The PDK used here is IHP SG13G2 with a modified .lib file: the timing, capacitance and power values were changed, while the .lef, .gds and wire RC files are unchanged. All results below are for the modified .lib, and differ from what the original PDK gives.

File: config.mk
export PLATFORM = ihp-sg13g2
export DESIGN_NAME = logic_gate_unit
export DESIGN_NICKNAME = d
export VERILOG_FILES = /design/src/rtl/logic_gate_unit.sv
export SDC_FILE = /design/constraint.sdc
export NUM_CORES = 1
export LEC_CHECK = 0
export ABC_AREA = 1
export BUFFER_PORTS_ARGS = -buffer_cell sg13g2_buf_2
export CORE_AREA = 35 35 98 101
export CTS_CLUSTER_SIZE = 6
export DETAILED_ROUTE_END_ITERATION = 12
export DIE_AREA = 0 0 133 136
export GPL_TIMING_DRIVEN = 0
export LIB_FILES = /design/modified/sg13g2_stdcell_typ_1p20V_25C.lib
export PLACE_DENSITY_LB_ADDON = 0.12
export SETUP_SLACK_MARGIN = 0.3
export SYNTH_ARGS = -nofsm -noshare
export SYNTH_HDL_FRONTEND = slang
export SYNTH_SLANG_ARGS = --single-unit
File: constraint.sdc
create_clock -name clk -period 0.8 [get_ports clk]
set_clock_uncertainty 0.15 [all_clocks]
set_input_delay 0.12 -clock clk [delete_from_list [all_inputs] [get_ports clk]]
set_output_delay 0.12 -clock clk [all_outputs]
set_load 0.005 [all_outputs]
File: src/rtl/logic_gate_unit.sv
`default_nettype none
// ============================================================================
// Module   : logic_gate_unit
// Purpose  : Registered N-input bitwise gate (AND / OR / XOR / NAND) with a
//            valid/ready handshake on both sides, plus an optional
//            truth-table sweep engine. The sweep runs every lane-0 input
//            pattern through the selected gate and counts the ones.
// Revision : 1.0 - initial release
// ----------------------------------------------------------------------------
// Parameters
//   WIDTH        bit width of each operand and of the result
//   NIN          number of operands reduced together (2..8)
// Ports
//   clk          rising-edge clock
//   rst_n        asynchronous active-low reset
//   op           00 AND, 01 OR, 10 XOR, 11 NAND (sampled with in_data)
//   in_valid     operand set and op are valid
//   in_ready     block accepts an operand set this cycle
//   in_data      operand k = in_data[k*WIDTH +: WIDTH]
//   out_valid    out_y holds a result
//   out_ready    downstream accepts out_y
//   out_y        registered bitwise result
//   sweep_start  single-cycle sweep request (taken only when idle)
//   sweep_busy   sweep in progress (RUN or DONE)
//   sweep_done   one-cycle pulse when a sweep completes
//   sweep_ones   number of sweep patterns whose lane-0 result was 1
// Build option
//   LOGIC_GATE_UNIT_SWEEP_EN  compiles in the sweep FSM, pattern counter and
//                             ones accumulator. Without it the sweep outputs
//                             are tied to 0 and sweep_start is ignored.
// ============================================================================
module logic_gate_unit #(
  parameter int WIDTH = 1,
  parameter int NIN   = 2
) (
  input  logic                 clk,
  input  logic                 rst_n,
  input  logic [1:0]           op,
  input  logic                 in_valid,
  output logic                 in_ready,
  input  logic [NIN*WIDTH-1:0] in_data,
  output logic                 out_valid,
  input  logic                 out_ready,
  output logic [WIDTH-1:0]     out_y,
  input  logic                 sweep_start,
  output logic                 sweep_busy,
  output logic                 sweep_done,
  output logic [NIN:0]         sweep_ones
);

  localparam logic [1:0] OP_AND  = 2'b00;
  localparam logic [1:0] OP_OR   = 2'b01;
  localparam logic [1:0] OP_XOR  = 2'b10;

  // Reduce all NIN operands lane-wise with the selected operation.
  function automatic logic [WIDTH-1:0] reduce_ops(
    input logic [1:0]           f_op,
    input logic [NIN*WIDTH-1:0] f_data
  );
    logic [WIDTH-1:0] and_r;
    logic [WIDTH-1:0] or_r;
    logic [WIDTH-1:0] xor_r;
    logic [WIDTH-1:0] res;
    and_r = f_data[WIDTH-1:0];
    or_r  = f_data[WIDTH-1:0];
    xor_r = f_data[WIDTH-1:0];
    for (int k = 1; k < NIN; k++) begin
      and_r = and_r & f_data[k*WIDTH +: WIDTH];
      or_r  = or_r  | f_data[k*WIDTH +: WIDTH];
      xor_r = xor_r ^ f_data[k*WIDTH +: WIDTH];
    end
    case (f_op)
      OP_AND:  res = and_r;
      OP_OR:   res = or_r;
      OP_XOR:  res = xor_r;
      default: res = ~and_r;
    endcase
    return res;
  endfunction

  // --------------------------------------------------------------------------
  // Data path: single-entry output register with valid/ready handshake
  // --------------------------------------------------------------------------
  logic             out_valid_q, out_valid_d;
  logic [WIDTH-1:0] out_y_q, out_y_d;
  logic             busy_w;
  logic             xfer_w;
  logic [WIDTH-1:0] result_w;

  assign result_w = reduce_ops(op, in_data);
  // The output register may be refilled in the same cycle it drains.
  assign in_ready = !busy_w && (!out_valid_q || out_ready);
  assign xfer_w   = in_valid && in_ready;

  always_comb begin
    out_valid_d = out_valid_q;
    out_y_d     = out_y_q;
    if (xfer_w) begin
      out_valid_d = 1'b1;
      out_y_d     = result_w;
    end else if (out_ready) begin
      out_valid_d = 1'b0;
    end
  end

  always_ff @(posedge clk or negedge rst_n) begin
    if (!rst_n) begin
      out_valid_q <= 1'b0;
      out_y_q     <= '0;
    end else begin
      out_valid_q <= out_valid_d;
      out_y_q     <= out_y_d;
    end
  end

  assign out_valid = out_valid_q;
  assign out_y     = out_y_q;

`ifdef LOGIC_GATE_UNIT_SWEEP_EN
  // --------------------------------------------------------------------------
  // Truth-table sweep: IDLE -> RUN (2^NIN patterns) -> DONE -> IDLE
  // --------------------------------------------------------------------------
  typedef enum logic [1:0] {
    S_IDLE = 2'd0,
    S_RUN  = 2'd1,
    S_DONE = 2'd2
  } state_t;

  // Counter is one bit wider than the pattern so the last pattern value
  // never wraps back to zero.
  localparam logic [NIN:0] LAST_PAT = {1'b0, {NIN{1'b1}}};
  localparam logic [NIN:0] CNT_ONE  = {{NIN{1'b0}}, 1'b1};

  state_t             state_q, state_d;
  logic [1:0]         op_lat_q, op_lat_d;
  logic [NIN:0]       cnt_q, cnt_d;
  logic [NIN:0]       ones_q, ones_d;
  logic [NIN*WIDTH-1:0] pat_w;
  logic [WIDTH-1:0]   sweep_res_w;

  // Operand k lane 0 carries counter bit k; other lanes are zero and unused.
  always_comb begin
    pat_w = '0;
    for (int k = 0; k < NIN; k++) begin
      pat_w[k*WIDTH] = cnt_q[k];
    end
  end

  assign sweep_res_w = reduce_ops(op_lat_q, pat_w);

  always_comb begin
    state_d  = state_q;
    op_lat_d = op_lat_q;
    cnt_d    = cnt_q;
    ones_d   = ones_q;
    case (state_q)
      S_IDLE: begin
        if (sweep_start) begin
          state_d  = S_RUN;
          op_lat_d = op;
          cnt_d    = '0;
          ones_d   = '0;
        end
      end
      S_RUN: begin
        ones_d = ones_q + {{NIN{1'b0}}, sweep_res_w[0]};
        cnt_d  = cnt_q + CNT_ONE;
        if (cnt_q == LAST_PAT) begin
          state_d = S_DONE;
        end
      end
      S_DONE: begin
        state_d = S_IDLE;
      end
      default: begin
        state_d = S_IDLE;
      end
    endcase
  end

  always_ff @(posedge clk or negedge rst_n) begin
    if (!rst_n) begin
      state_q  <= S_IDLE;
      op_lat_q <= 2'b00;
      cnt_q    <= '0;
      ones_q   <= '0;
    end else begin
      state_q  <= state_d;
      op_lat_q <= op_lat_d;
      cnt_q    <= cnt_d;
      ones_q   <= ones_d;
    end
  end

  assign busy_w     = (state_q == S_RUN) || (state_q == S_DONE);
  assign sweep_busy = busy_w;
  assign sweep_done = (state_q == S_DONE);
  assign sweep_ones = ones_q;
`else
  // Sweep engine not built: outputs held at zero, request ignored.
  logic sweep_start_unused;
  assign sweep_start_unused = sweep_start;
  assign busy_w     = 1'b0;
  assign sweep_busy = 1'b0;
  assign sweep_done = 1'b0;
  assign sweep_ones = '0;
`endif

endmodule
`default_nettype wire
File: ihp-sg13g2_excerpts/config.mk
# Excerpt of ihp-sg13g2/config.mk
# The design's config.mk overrides what is set with ?=.
export DONT_USE_CELLS += \
sg13g2_lgcp_1 \
sg13g2_sighold \
sg13g2_slgcp_1 \
sg13g2_dfrbp_2
export IO_PLACER_V ?= Metal2
export IO_PLACER_H ?= Metal3
export MIN_ROUTING_LAYER    ?= Metal2
export MAX_ROUTING_LAYER    ?= Metal5
File: ihp-sg13g2_excerpts/tech.lef
# Excerpt of ihp-sg13g2/lef/sg13g2_tech.lef
LAYER Metal1
  TYPE ROUTING ;
  DIRECTION HORIZONTAL ;
  PITCH 0.42 ;
  WIDTH 0.16 ;
END Metal1
LAYER Metal2
  TYPE ROUTING ;
  DIRECTION VERTICAL ;
  PITCH 0.48 ;
  WIDTH 0.20 ;
END Metal2
LAYER Metal3
  TYPE ROUTING ;
  DIRECTION HORIZONTAL ;
  PITCH 0.42 ;
  WIDTH 0.20 ;
END Metal3
LAYER Metal4
  TYPE ROUTING ;
  DIRECTION VERTICAL ;
  PITCH 0.48 ;
  WIDTH 0.20 ;
END Metal4
LAYER Metal5
  TYPE ROUTING ;
  DIRECTION HORIZONTAL ;
  PITCH 0.42 ;
  WIDTH 0.20 ;
END Metal5
# Excerpt of ihp-sg13g2/lef/sg13g2_stdcell.lef
SITE CoreSite
  CLASS CORE ;
  SIZE 0.48 BY 3.78 ;
END CoreSite
File: ihp-sg13g2_excerpts/setRC.tcl
# Excerpt of ihp-sg13g2/setRC.tcl
# kohm/um and pF/um, for estimates until the routed wires are extracted.
set_layer_rc -layer Metal2 -resistance 2.53519E-03 -capacitance 1.69121E-04
set_layer_rc -layer Metal3 -resistance 1.54329E-03 -capacitance 1.82832E-04
set_layer_rc -layer Metal4 -resistance 6.31424E-04 -capacitance 1.66454E-04
set_layer_rc -layer Metal5 -resistance 6.84051E-04 -capacitance 8.57431E-05
set_wire_rc -signal -resistance 2.07259E-03 -capacitance 1.73072E-04
set_wire_rc -clock -resistance 2.48603E-03 -capacitance 1.44812E-04
File: ihp-sg13g2_excerpts/modified/cells.lib
/* modified .lib: these are not the original PDK's values */
/* Excerpt of the modified library that the flow read. Cells: for some kinds of gate, the type with
   the most instances after synthesis (run 1). It also covers part of the worst setup path after
   layout (run 1). Some of that path's arcs have their delay table, with only the index points near
   the path's slews and loads. The other tables are samples, cut to their first index points.
   Everything else is left out. */
/* /design/modified/sg13g2_stdcell_typ_1p20V_25C.lib (modified) */
library (sg13g2_stdcell_typ_1p20V_25C) {
  delay_model : table_lookup;
  capacitive_load_unit (1,pf);
  leakage_power_unit : "1pW";
  time_unit : "1ns";
  voltage_unit : "1V";
  input_threshold_pct_fall : 50;
  input_threshold_pct_rise : 50;
  nom_voltage : 1.2;
  output_threshold_pct_fall : 50;
  output_threshold_pct_rise : 50;
  slew_lower_threshold_pct_fall : 20;
  slew_lower_threshold_pct_rise : 20;
  slew_upper_threshold_pct_fall : 80;
  slew_upper_threshold_pct_rise : 80;
  power_lut_template (POWER_7x7ds1) {
    variable_1 : input_transition_time;
    variable_2 : total_output_net_capacitance;
  }
  lu_table_template (TIMING_DELAY_7x7ds1) {
    variable_1 : input_net_transition;
    variable_2 : total_output_net_capacitance;
  }
  power_lut_template (passive_POWER_7x1ds1) {
    variable_1 : input_transition_time;
  }
  cell (sg13g2_and2_1) {
    area : 9.072;
    cell_leakage_power : 105.96;
    pin (X) {
      direction : "output";
      function : "(A*B)";
      max_capacitance : 0.3;
      timing () {
        related_pin : "A";
        timing_sense : positive_unate;
        timing_type : combinational;
        cell_rise (TIMING_DELAY_7x7ds1) {
          index_1 ("0.0186, 0.0966, 0.174");
          index_2 ("0.001, 0.0234, 0.039");
          values ( \
            "0.0835348, 0.170203, 0.225269", \
            "0.124094, 0.211989, 0.266959", \
            "0.15071, 0.239646, 0.2949" \
          );
        }
      }
    }
    pin (A) {
      direction : "input";
      capacitance : 0.00277139;
    }
    pin (B) {
      direction : "input";
      capacitance : 0.00276437;
    }
  }
  cell (sg13g2_buf_1) {
    area : 7.2576;
    cell_leakage_power : 93.7694;
    pin (X) {
      direction : "output";
      function : "A";
      max_capacitance : 0.3;
      internal_power () {
        related_pin : "A";
        rise_power (POWER_7x7ds1) {
          index_1 ("0.0186, 0.0966, 0.174");
          index_2 ("0.001, 0.0234, 0.039");
          values ( \
            "0.00657158, 0.00704308, 0.00703097", \
            "0.00625951, 0.00664598, 0.0067343", \
            "0.0063032, 0.00658671, 0.00659662" \
          );
        }
      }
    }
    pin (A) {
      direction : "input";
      capacitance : 0.00215022;
    }
  }
  cell (sg13g2_buf_2) {
    area : 9.072;
    pin (X) {
      direction : "output";
      function : "A";
      max_capacitance : 0.6;
      timing () {
        related_pin : "A";
        timing_sense : positive_unate;
        timing_type : combinational;
        cell_fall (TIMING_DELAY_7x7ds1) {
          index_1 ("0.0186, 0.0966, 0.174");
          index_2 ("0.001, 0.0468");
          values ( \
            "0.116601, 0.234105", \
            "0.185898, 0.305885", \
            "0.231458, 0.355082" \
          );
        }
      }
    }
    pin (A) {
      direction : "input";
      capacitance : 0.0024883;
    }
  }
  cell (sg13g2_dfrbpq_1) {
    area : 48.9888;
    cell_leakage_power : 500.306;
    pin (Q) {
      direction : "output";
      function : "IQ";
      max_capacitance : 0.3;
      timing () {
        related_pin : "CLK";
        timing_sense : non_unate;
        timing_type : rising_edge;
        cell_rise (TIMING_DELAY_7x7ds1) {
          index_1 ("0.0186, 0.0966");
          index_2 ("0.001, 0.0234");
          values ( \
            "0.176633, 0.250358", \
            "0.219088, 0.293463" \
          );
        }
      }
    }
    pin (CLK) {
      direction : "input";
      capacitance : 0.00288047;
      internal_power () {
        rise_power (passive_POWER_7x1ds1) {
          index_1 ("0.0186, 0.0966");
          values ( \
            "0.0180063, 0.0173766" \
          );
        }
      }
    }
    pin (D) {
      direction : "input";
      capacitance : 0.0014764;
    }
    pin (RESET_B) {
      direction : "input";
      capacitance : 0.00529013;
    }
    ff (IQ,IQN) {
      clear : "RESET_B'";
      clocked_on : "CLK";
      next_state : "D";
    }
  }
  cell (sg13g2_inv_2) {
    area : 7.2576;
    cell_leakage_power : 114.62;
    pin (Y) {
      direction : "output";
      function : "!(A)";
      max_capacitance : 0.6;
      timing () {
        related_pin : "A";
        timing_sense : negative_unate;
        timing_type : combinational;
        cell_rise (TIMING_DELAY_7x7ds1) {
          index_1 ("0.0186, 0.0966");
          index_2 ("0.001, 0.0468, 0.078");
          values ( \
            "0.0287897, 0.135726, 0.205354", \
            "0.0541982, 0.204013, 0.276432" \
          );
        }
      }
    }
    pin (A) {
      direction : "input";
      capacitance : 0.00629912;
    }
  }
  cell (sg13g2_nand2_2) {
    area : 10.8864;
    cell_leakage_power : 125.264;
    pin (Y) {
      direction : "output";
      function : "!(A*B)";
      max_capacitance : 0.6;
      internal_power () {
        related_pin : "B";
        rise_power (POWER_7x7ds1) {
          index_1 ("0.0186, 0.0966");
          index_2 ("0.001, 0.0468");
          values ( \
            "0.00437486, 0.00475302", \
            "0.00405562, 0.00444165" \
          );
        }
      }
    }
    pin (A) {
      direction : "input";
      capacitance : 0.0044733;
    }
    pin (B) {
      direction : "input";
      capacitance : 0.0045705;
    }
  }
  cell (sg13g2_nand2b_2) {
    area : 14.5152;
    pin (Y) {
      direction : "output";
      function : "!(!A_N*B)";
      max_capacitance : 0.6;
      timing () {
        related_pin : "B";
        timing_sense : negative_unate;
        timing_type : combinational;
        cell_fall (TIMING_DELAY_7x7ds1) {
          index_1 ("0.0186, 0.0966, 0.174");
          index_2 ("0.001, 0.0468");
          values ( \
            "0.0426196, 0.200099", \
            "0.07525, 0.264083", \
            "0.0933773, 0.319695" \
          );
        }
      }
    }
    pin (A_N) {
      direction : "input";
      capacitance : 0.00175974;
    }
    pin (B) {
      direction : "input";
      capacitance : 0.00449253;
    }
  }
  cell (sg13g2_nor2_2) {
    area : 10.8864;
    cell_leakage_power : 139.323;
    pin (Y) {
      direction : "output";
      function : "!(A+B)";
      max_capacitance : 0.3;
      timing () {
        related_pin : "A";
        timing_sense : negative_unate;
        timing_type : combinational;
        cell_rise (TIMING_DELAY_7x7ds1) {
          index_1 ("0.0186, 0.0966");
          index_2 ("0.001, 0.0234, 0.039");
          values ( \
            "0.0598798, 0.161429, 0.230371", \
            "0.0953467, 0.208085, 0.278238" \
          );
        }
      }
    }
    pin (A) {
      direction : "input";
      capacitance : 0.00470069;
    }
    pin (B) {
      direction : "input";
      capacitance : 0.0045395;
    }
  }
  cell (sg13g2_o21ai_1) {
    area : 9.072;
    cell_leakage_power : 84.8488;
    pin (Y) {
      direction : "output";
      function : "!((A1+A2)*B1)";
      max_capacitance : 0.3;
      timing () {
        related_pin : "A1";
        timing_sense : negative_unate;
        timing_type : combinational;
        cell_rise (TIMING_DELAY_7x7ds1) {
          index_1 ("0.0186, 0.0966, 0.174");
          index_2 ("0.001, 0.0234");
          values ( \
            "0.0862255, 0.288479", \
            "0.122999, 0.330281", \
            "0.14691, 0.366057" \
          );
        }
      }
    }
    pin (A1) {
      direction : "input";
      capacitance : 0.00337155;
    }
    pin (A2) {
      direction : "input";
      capacitance : 0.0033406;
    }
    pin (B1) {
      direction : "input";
      capacitance : 0.00320963;
    }
  }
  cell (sg13g2_tielo) {
    area : 7.2576;
    cell_leakage_power : 38.1797;
    pin (L_LO) {
      direction : "output";
      function : "0";
    }
  }
}
The following results are with the modified .lib, not the original.
Use of the excerpt's cells after synthesis (run 1)
{"cell": "buf_1", "count": 5, "area_um2": 36.3}
{"cell": "nand2_2", "count": 4, "area_um2": 43.5}
{"cell": "dfrbpq_1", "count": 2, "area_um2": 98.0}
{"cell": "nor2_2", "count": 2, "area_um2": 21.8}
{"cell": "nand2b_2", "count": 1, "area_um2": 14.5}
{"cell": "and2_1", "count": 1, "area_um2": 9.1}
{"cell": "o21ai_1", "count": 1, "area_um2": 9.1}
{"cell": "inv_2", "count": 1, "area_um2": 7.3}
{"cell": "tielo", "count": 1, "area_um2": 7.3}
{"cell": "types not in the excerpt (3)", "count": 5, "area_um2": 38.1}
{"cell": "total", "count": 23, "area_um2": 284.9}

Cell delays on the worst setup path of the routed design (run 1)
With extracted wires. A load is pins plus wire; the timer also models wire resistance, so a delay can differ from the table's value at that load.
{"block": "layout_path_start", "path_kind": "register to output", "launch_clock_arrival_ns": 0.2720}
{"cell": "dfrbpq_1", "arc": "CLK to Q", "edges": "rise to rise", "wire_delay_in_ns": 0.0000, "input_transition_ns": 0.0461, "fanout": 2, "output_load_pF": 0.0095, "arc_delay_ns": 0.2197, "t_out_ns": 0.4917}
{"cell": "nand2b_2", "arc": "B to Y", "edges": "rise to fall", "wire_delay_in_ns": 0.0001, "input_transition_ns": 0.0544, "fanout": 3, "output_load_pF": 0.0114, "arc_delay_ns": 0.0968, "t_out_ns": 0.5885}
{"cell": "buf_2", "arc": "A to X", "edges": "fall to fall", "wire_delay_in_ns": 0.0000, "input_transition_ns": 0.0784, "fanout": 1, "output_load_pF": 0.0090, "arc_delay_ns": 0.1905, "t_out_ns": 0.7790}
{"block": "layout_capture", "arrival_ns": 0.7792, "t_required_ns": 0.5300, "slack_ns": -0.2492}

The following results are with the modified .lib, not the original.
==> results.md, run 1 <==
* Footprint of the multi-input gates at 136 µm²
* CP required at 530 ps
* Core area at 3800 µm²
* Slowest CP cell: dfrbpq_1
* Cell Rows at 16
* Drt first pass iters at 3
* Final Hold Vio Count at 3
* Die area at 18100 µm²
* Hold WS at -50.8 ps
* Worst Reg-to-Reg Cells at 5
* Mapped Area at 285 µm²
* Tmin final at 1050 ps
* CP Capture Type: primary output
* DR vias at 164
* Via density at 3.90
* Die Y-Extent at 136 µm
* Share of layout cells above drive strength 1 at 0.524
* Die width at 133 µm
* N_taps at 0
* Vias in the first global route at 189
* Lkg Pwr at 139 nW
* Port bufs at 10
* Failing checks: hold timing, setup timing
* #FFs+latches synth at 2
* H-tree lvl count at 1
* 1st-iter DRT viols at 1
* Crit-path leading delay family: flip-flops
* WL/cell at 24.6 µm
* Setup-failing EPs final at 5
* Most common cell after layout, fill and taps aside: buf_2
* CTS buffer count at 3
* Max cap viols at 0
* Max-fanout violation count at 0
* Final wirelength at 1.03 mm
* Worst R2R Start: out_valid
* Final ANT Viol Nets at 0
* Post-route worst setup slack at -249 ps
* Top-area cell type share of the netlist area at 0.344
* R2R Path End: out_y
* CTS tree: done
* # fillers at 303
* Total GRT Usage at 0.00858
* Final worst-path cycle share at 1.31
* CTS root buf: buf_2
* Worst VDD drop at 1.11 mV
* Crit-path max cell delay at 220 ps
* Reg2reg setup slack at -120 ps
* Non-Filler Instances at 42
* Slew headroom at 0.952
* Clock buffer depth at 2
* Cell count after synthesis at 23
* Buf/Inv on CP at 1
* Starting Density at 0.0749
* Sink Count at 2
* Pin count of the biggest net entering global routing at 4
* Most frequent cells in the layout: buf_2, buf_1, tielo, nand2_2, nand2_1
* Area Overhead vs Synth at 62.4%
* Sequential area share after synthesis at 0.344
* Outcome: finished, violations left
* Yosys cell types at 12
* Startpoint Class: flip-flop
* First-pass GRT wire length at 1.32 mm
* Clock latency at the later pin of the worst-skew pair at 270 ps
* Total gr overflow at 0
* Post-Place Cells at 37
* Num ports at 17
* Worst-path maximum fanout at 3
* Warnings from Yosys at 1
* PwrDens at 985 nW/µm²
* Core Util, Final at 0.122
* Routability cong. at 0.514
* Critical Path AT at 780 ps
* Mapped Avg Cell Area at 12.4 µm²
* Overall power at 0.456 mW
* Initial antenna violation count at 0
* Nets at 53
* Post-synthesis cell type with the largest combined area: dfrbpq_1
* DR DRC count at 0
* RSZ-0062 raised after global routing: yes
* Clock Pin Slew Worst Setup and Hold Paths at 50 ps
* Pre-CTS WS at -216 ps
* Area taken by flip-flops and latches at 99.8 µm²
* Largest cells by area after synthesis: dfrbpq_1, nand2_2, buf_1
* Worst Tran Pin Value at 119 ps
* F_max at 0.953 GHz
* Critical Path, Cell by Cell: nand2b_2 -> buf_2
* Hold crit path type: primary input to asynchronous set/reset pin
* N_diodes at 0
* Final Slew Violations at 0
* Worst setup path category: flip-flop to primary output
-- Yosys cell counts --
cell      count
buf_1         5
nand2_2       4
nand2_1       3
dfrbpq_1      2
nor2_2        2
and2_1        1
inv_2         1
nand2b_2      1
nand3_1       1
nor2_1        1
o21ai_1       1
tielo         1
-- how the worst max path moves through the flow --
stage               startpoint        to  slack [ps]  cells after the start
floorplan            out_valid     out_y         -60                      5
global placement    in_data[0]     out_y        -210                      7
detailed placement  in_data[0]     out_y        -220                      7
CTS                  out_valid  in_ready        -280                      2
global route         out_valid  in_ready        -320                      2
finish               out_valid  in_ready        -250                      2
-- metal layers --
metal	vias up	share of wire	GRT usage	wire (µm)
Metal1	99	-	-	-
Metal4	0	0	0	0
Metal5	-	0	0	0
Metal2	65	0.34	0.0124	346
Metal3	0	0.66	0.0207	685
-- state kept, by name, indices dropped and copies added, names as in the netlist --
register   count
out_valid      1
out_y          1
-- cells by family after synthesis --
group                  count (synthesis)  synth area share
AO/OA/AOI/OAI                          1            0.0318
buffers and inverters                  6             0.153
flip-flops                             2             0.344
other                                  1            0.0255
AND/OR/NAND/NOR                       13             0.446
-- cell type report --
cell class / instances / area share
flip-flops and latches: 2 / 0.216
clock buffers: 3 / 0.0588
plain buffers: 5 / 0.0784
tie cells: 5 / 0.0784
repair buffers: 12 / 0.259
inverters: 1 / 0.0157
multi-input cells: 14 / 0.294
-- worst reg2reg max path, stage delays in order, from the launching register on --
cell	delay (ps)
dfrbpq_1	210
nand2b_2	70
nand2_2	120
nor2_2	90
nand2_2	90
nand2_2	50
-- timing repair --
| action | CTS | global route |
|---|---|---|
| setup buffers | 2 | 0 |
| endpoints found under the setup margin | 5 | 5 |
| endpoints found under the hold margin | 3 | 3 |
| pin swaps | 2 | 2 |
| gates resized for setup | 0 | 2 |
| gates cloned | 0 | 0 |
-- per-stage QoR --
stage	TNS (ps)	cell area [µm²]
floorplan	-56.8	314
detailed placement	-391	405
finish	-617	463
CTS	-699	446
global placement	-382	405
global route	-862	463
-- report_power, final --
group,internal (mW),switching [mW]
sequential,0.246,0.00517
clock,0.0831,0.0363
combinational,0.0552,0.0301
No activity file was read; power rests on OpenSTA's default activity.
==> run 2: changes to the inputs <==
--- a/config.mk
+++ b/config.mk
@@ -5,7 +5,7 @@
 export SDC_FILE = /design/constraint.sdc
 export NUM_CORES = 1
 export LEC_CHECK = 0
-export ABC_AREA = 1
+export ABC_AREA = 0
 export BUFFER_PORTS_ARGS = -buffer_cell sg13g2_buf_2
 export CORE_AREA = 35 35 98 101
 export CTS_CLUSTER_SIZE = 6
The following results are with the modified .lib, not the original.
==> run 2 against run 1 <==
  * The flow still finishes with violations (hold timing, setup timing)
  * Die area unchanged
  * Highest routed layer unchanged
  * Setup slack got worse by 55 ps
  * Clock-buffer cell count unchanged
  * Synthesized cell count decreased by 17%
  * Hold slack about the same
  * Via count decreased by 7.3%
==> results.md, run 2 <==
* Outcome: finished, violations left (unchanged)
* Failing checks: hold timing, setup timing (unchanged)
* Via density at 4.11 (was 3.90)
* Final Slew Violations at 0 (unchanged)
* DR vias at 152 (was 164)
* Area taken by flip-flops and latches at 99.8 µm² (unchanged)
* Clock Pin Slew Worst Setup and Hold Paths at 50 ps (about the same)
* Die Y-Extent at 136 µm (unchanged)
* Largest cells by area after synthesis: dfrbpq_1, buf_1, a21o_1 (was dfrbpq_1, nand2_2, buf_1)
* Top-area cell type share of the netlist area at 0.378 (was 0.344)
* Post-synthesis cell type with the largest combined area: dfrbpq_1 (unchanged)
* PwrDens at 1000 nW/µm² (was 985 nW/µm²)
* N_diodes at 0 (unchanged)
* Startpoint Class: flip-flop (unchanged)
* Worst VDD drop at 1.14 mV (was 1.11 mV)
* Port bufs at 10 (unchanged)
* Buf/Inv on CP at 1 (unchanged)
* WL/cell at 28.9 µm (was 24.6 µm)
* Max cap viols at 0 (unchanged)
* Tmin final at 1100 ps (was 1050 ps)
* Warnings from Yosys at 1 (unchanged)
* #FFs+latches synth at 2 (unchanged)
* Crit-path max cell delay at 210 ps (was 220 ps)
* N_taps at 0 (unchanged)
* H-tree lvl count at 1 (unchanged)
* Lkg Pwr at 140 nW (was 139 nW)
* First-pass GRT wire length at 1.48 mm (was 1.32 mm)
* Routability cong. at 0.492 (was 0.514)
* Hold crit path type: primary input to asynchronous set/reset pin (unchanged)
* Nets at 48 (was 53)
* # fillers at 296 (was 303)
* CTS buffer count at 3 (unchanged)
* RSZ-0062 raised after global routing: yes (unchanged)
* F_max at 0.905 GHz (was 0.953 GHz)
* Clock latency at the later pin of the worst-skew pair at 270 ps (about the same)
* Cell Rows at 16 (unchanged)
* Final Hold Vio Count at 3 (unchanged)
* Post-route worst setup slack at -304 ps (was -249 ps)
* CP required at 530 ps (about the same)
* Max-fanout violation count at 0 (unchanged)
* Critical Path AT at 830 ps (was 780 ps)
* Mapped Avg Cell Area at 13.7 µm² (was 12.4 µm²)
* Pin count of the biggest net entering global routing at 5 (was 4)
* Crit-path leading delay family: flip-flops (unchanged)
* Most common cell after layout, fill and taps aside: buf_2 (unchanged)
* Final wirelength at 1.07 mm (was 1.03 mm)
* Total gr overflow at 0 (unchanged)
* Share of layout cells above drive strength 1 at 0.459 (was 0.524)
* Sequential area share after synthesis at 0.378 (was 0.344)
* Die width at 133 µm (unchanged)
* Mapped Area at 259 µm² (was 285 µm²)
* Core Util, Final at 0.117 (was 0.122)
* Top cells by count, synth: buf_1, a21o_1, dfrbpq_1 (was buf_1, nand2_2, nand2_1, dfrbpq_1, nor2_2)
* Worst-path maximum fanout at 4 (was 3)
* Final ANT Viol Nets at 0 (unchanged)
* Area Overhead vs Synth at 71.3% (was 62.4%)
* Non-Filler Instances at 37 (was 42)
* Final worst-path cycle share at 1.38 (was 1.31)
* Drt first pass iters at 2 (was 3)
* Post-DP HPWL at 938 µm
* Worst setup path category: flip-flop to primary output (unchanged)
* DR DRC count at 0 (unchanged)
* Sink Count at 2 (unchanged)
* Yosys cell types at 13 (was 12)
* CTS tree: done (unchanged)
* Slowest CP cell: dfrbpq_1 (unchanged)
* Initial antenna violation count at 0 (unchanged)
* Hold WS at -51.2 ps (was -50.8 ps)
* Worst Tran Pin Value at 139 ps (was 119 ps)
* Critical Path, Cell by Cell: nand2b_2 -> buf_8 (was nand2b_2 -> buf_2)
* Slew headroom at 0.945 (was 0.952)
* Most frequent cells in the layout: buf_2, buf_1, tielo, a21o_1, buf_8 (was buf_2, buf_1, tielo, nand2_2, nand2_1)
* Vias in the first global route at 183 (was 189)
* Setup-failing EPs final at 4 (was 5)
* Post-Place Cells at 33 (was 37)
* Core area at 3800 µm² (unchanged)
* Cell count after synthesis at 19 (was 23)
* CP Capture Type: primary output (unchanged)
* Top-count cell post-synth: buf_1 (unchanged)
* Top FF cell, synth: dfrbpq_1 (unchanged)
* CTS root buf: buf_2 (unchanged)
* Footprint of the multi-input gates at 112 µm² (was 136 µm²)
* Clock buffer depth at 2 (unchanged)
* Total GRT Usage at 0.00897 (was 0.00858)
* Die area at 18100 µm² (unchanged)
* 1st-iter DRT viols at 14 (was 1)
* Starting Density at 0.0682 (was 0.0749)
* Num ports at 17 (unchanged)
-- run 2: cell count changes after synthesis, moves of 2 or more --
cell     delta
a21o_1      +2
nand2_2     -4
nor2_2      -2
nand2_1     -3
-- run 2: report_power, final --
group          total [mW]  internal (mW)  switching [mW]
sequential          0.244          0.239         0.00490
combinational      0.0815         0.0553          0.0262
clock               0.119         0.0830          0.0362
-- run 2: area by class of cell --
type / count / area share
multi-input combinational: 10 / 0.253
timing repair buffer: 11 / 0.286
clock buffer: 3 / 0.0612
buffer: 5 / 0.0816
inverter: 1 / 0.0122
sequential: 2 / 0.224
tie: 5 / 0.0816
-- run 2: final timing paths --
check,cells after the start,start,slack (ps),endpoint
min in group clk,2,in_valid,0,out_valid
worst max register to register,3,out_valid,-210,out_y
worst max-delay path,2,out_valid,-300,in_ready
worst min-delay path,1,rst_n,-50,out_y
worst min register to register,2,out_valid,290,out_valid
max in group asynchronous,1,rst_n,530,out_y
-- run 2: metrics by stage --
step / total power [mW] / worst slack, ps / cell area [µm²] / TNS, ps
floorplan: 0.270 / -98.6 / 288 / -98.6
CTS: 0.424 / -319 / 406 / -794
finish: 0.445 / -304 / 445 / -876
global placement: 0.305 / -326 / 379 / -487
global route: 0.469 / -367 / 445 / -1140
detailed placement: 0.303 / -302 / 379 / -438
-- run 2: kinds of logic (layout without fill, tap and decap cells) --
| family | after synthesis | in the layout | synth area share |
|---|---|---|---|
| AND/OR/NAND/NOR | 6 | 6 | 0.266 |
| buffers and inverters | 6 | 20 | 0.161 |
| AO/OA/AOI/OAI | 4 | 4 | 0.168 |
| flip-flops | 2 | 2 | 0.378 |
| other | 1 | 5 | 0.0280 |
-- run 2: layer usage --
layer	GRT usage	wire length [µm]
Metal2	0.0198	521
Metal3	0.0164	548
Metal4	0	0
Metal5	0	0
-- run 2: repair_timing --
action | CTS | global route
endpoints found under the setup margin | 5 | 5
hold endpoints to repair | 3 | 3
resized for setup | 0 | 3
pin swaps | 0 | 1
setup buffers | 0 | 1
==> run 3: changes to the inputs <==
--- a/config.mk
+++ b/config.mk
@@ -15,6 +15,7 @@
 export LIB_FILES = /design/modified/sg13g2_stdcell_typ_1p20V_25C.lib
 export PLACE_DENSITY_LB_ADDON = 0.12
 export SETUP_SLACK_MARGIN = 0.3
+export SLEW_MARGIN = 30
 export SYNTH_ARGS = -nofsm -noshare
 export SYNTH_HDL_FRONTEND = slang
 export SYNTH_SLANG_ARGS = --single-unit
==> constraint.sdc (replaced) <==
create_clock -name clk -period 0.8 [get_ports clk]
set_clock_uncertainty 0.15 [all_clocks]
set_input_delay 0.12 -clock clk [delete_from_list [all_inputs] [get_ports clk]]
set_output_delay 0.12 -clock clk [all_outputs]
set_load 0.05 [all_outputs]
The following results are with the modified .lib, not the original.
==> run 3 against run 2 <==
  * The flow still finishes with violations (hold timing, setup timing)
  * Hold slack got worse by 1.1 ps
  * Sequential power barely moved
  * Combinational power rose by 56%
  * Utilization is 0.24 points higher
  * Clock-buffer cell count stayed put
  * Sequential share of layout area hardly changed
  * Setup slack worse by 8.9 ps
  * Die area unchanged
  * Critical endpoint unchanged
==> results.md, run 3 (synthesis results as in run 2) <==
* Outcome: finished, violations left (unchanged)
* Failing checks: hold timing, setup timing (unchanged)
* Num ports at 17 (unchanged)
* Final Hold Vio Count at 3 (unchanged)
* Final Slew Violations at 0 (unchanged)
* Setup-failing EPs final at 5 (was 4)
* Post-DP HPWL at 960 µm (was 938 µm)
* F_max at 0.898 GHz (was 0.905 GHz)
* 1st-iter DRT viols at 6 (was 14)
* Clock Pin Slew Worst Setup and Hold Paths at 50 ps (about the same)
* R2R Path End: out_y (unchanged)
* Core area at 3800 µm² (unchanged)
* Die area at 18100 µm² (unchanged)
* Tmin final at 1110 ps (was 1100 ps)
* PwrDens at 1080 nW/µm² (was 1000 nW/µm²)
* Worst-path maximum fanout at 4 (unchanged)
* Final ANT Viol Nets at 0 (unchanged)
* Startpoint Class: flip-flop (unchanged)
* Routability cong. at 0.508 (was 0.492)
* WL Metal4 at 0 µm (unchanged)
* Die Y-Extent at 136 µm (unchanged)
* Port bufs at 10 (unchanged)
* Hold WS at -52.4 ps (was -51.2 ps)
* Final wirelength at 1.06 mm (was 1.07 mm)
* Via density at 4.13 (was 4.11)
* Slew headroom at 0.906 (was 0.945)
* Worst setup path category: flip-flop to primary output (unchanged)
* Hold crit path type: primary input to asynchronous set/reset pin (unchanged)
* DR DRC count at 0 (unchanged)
* CP required at 530 ps (about the same)
* CTS root buf: buf_2 (unchanged)
* Routed wl Metal3 at 788 µm (was 548 µm)
* Lkg Pwr at 139 nW (was 140 nW)
* Max-fanout violation count at 0 (unchanged)
* Most common cell after layout, fill and taps aside: buf_2 (unchanged)
* Total GRT Usage at 0.00886 (was 0.00897)
* Worst VDD drop at 0.446 mV (was 1.14 mV)
* Total gr overflow at 0 (unchanged)
* H-tree lvl count at 1 (unchanged)
* Clock buffer depth at 2 (unchanged)
* # fillers at 303 (was 296)
* Worst R2R Start: out_valid (unchanged)
* Pre-CTS WS at -314 ps (was -302 ps)
* RSZ-0062 raised after global routing: yes (unchanged)
* Post-route worst setup slack at -313 ps (was -304 ps)
* Area Overhead vs Synth at 74.8% (was 71.3%)
* Overall power at 0.491 mW (was 0.445 mW)
* Reg2reg setup slack at -250 ps (was -210 ps)
* Starting Density at 0.0682 (unchanged)
* Worst Reg-to-Reg Cells at 4 (was 3)
* CTS buffer count at 3 (unchanged)
* Clock latency at the later pin of the worst-skew pair at 270 ps (about the same)
* Critical Path AT at 840 ps (was 830 ps)
* Final worst-path cycle share at 1.39 (was 1.38)
* N_taps at 0 (unchanged)
* Die width at 133 µm (unchanged)
* First-pass GRT wire length at 1.42 mm (was 1.48 mm)
* Pin count of the biggest net entering global routing at 5 (unchanged)
* Most frequent cells in the layout: buf_2, buf_1, tielo (was buf_2, buf_1, tielo, a21o_1, buf_8)
* Max cap viols at 0 (unchanged)
* WL/cell at 27.9 µm (was 28.9 µm)
* Cell Rows at 16 (unchanged)
* WL Metal2 at 273 µm (was 521 µm)
* Sink Count at 2 (unchanged)
* Nets at 49 (was 48)
* N_diodes at 0 (unchanged)
* Vias in the first global route at 186 (was 183)
* CTS tree: done (unchanged)
* Drt first pass iters at 2 (unchanged)
* Worst Tran Pin Value at 236 ps (was 139 ps)
* DR vias at 157 (was 152)
* Share of layout cells above drive strength 1 at 0.474 (was 0.459)
* Initial antenna violation count at 0 (unchanged)
* Core Util, Final at 0.119 (was 0.117)
* CP Capture Type: primary output (unchanged)
-- run 3: worst max-delay path, cell delays in order, from the launching register on --
cell      delay, ps
dfrbpq_2        220
nand2b_2        120
buf_8           240
-- run 3: where the power goes --
group | internal (mW) | switching, mW
Sequential | 0.241 | 0.00482
Clock | 0.0830 | 0.0349
Combinational | 0.0573 | 0.0699
Total | 0.381 | 0.110
-- run 3: layout make-up --
cell class | count | area, µm² | area share
Timing Repair Buffer | 12 | 134 | 0.296
Multi-Input combinational cell | 10 | 112 | 0.248
Sequential cell | 2 | 102 | 0.224
Buffer | 5 | 36.3 | 0.0800
Tie cell | 5 | 36.3 | 0.0800
Clock buffer | 3 | 27.2 | 0.0600
Inverter | 1 | 5.44 | 0.0120
-- run 3: worst max-delay path by stage --
stage | from | endpoint | slack, ps | depth (start not counted)
after floorplan | out_valid | out_y | -500 | 3
final | out_valid | in_ready | -310 | 2
after CTS | out_valid | in_ready | -330 | 2
after global routing | out_valid | in_ready | -380 | 2
after detailed placement | op[0] | out_y | -310 | 4
after global placement | op[0] | out_y | -350 | 4
-- run 3: metal layers --
layer	vias up	global-route usage	part of all wire
Metal4	0	0	0
Metal2	64	0.0114	0.26
Metal1	93	-	-
Metal3	0	0.0225	0.74
Metal5	-	0	0
-- run 3: stage by stage --
step | hold slack [ps] | cell area (µm²) | setup TNS, ps | std cells
6_report | -52.4 | 454 | -1010 | 38
5_1_grt | -58.1 | 454 | -1290 | 38
4_1_cts | -57.9 | 454 | -1070 | 38
3_5_place_dp | 229 | 383 | -535 | 33
3_3_place_gp | 242 | 383 | -593 | 33
2_1_floorplan | 79.7 | 292 | -816 | 23
-- run 3: repair_timing --
action	4_1_cts	5_1_grt
pin swaps	2	1
resized for setup	4	0
hold endpoints to repair	3	3
endpoints found under the setup margin	5	5
setup buffers	2	0
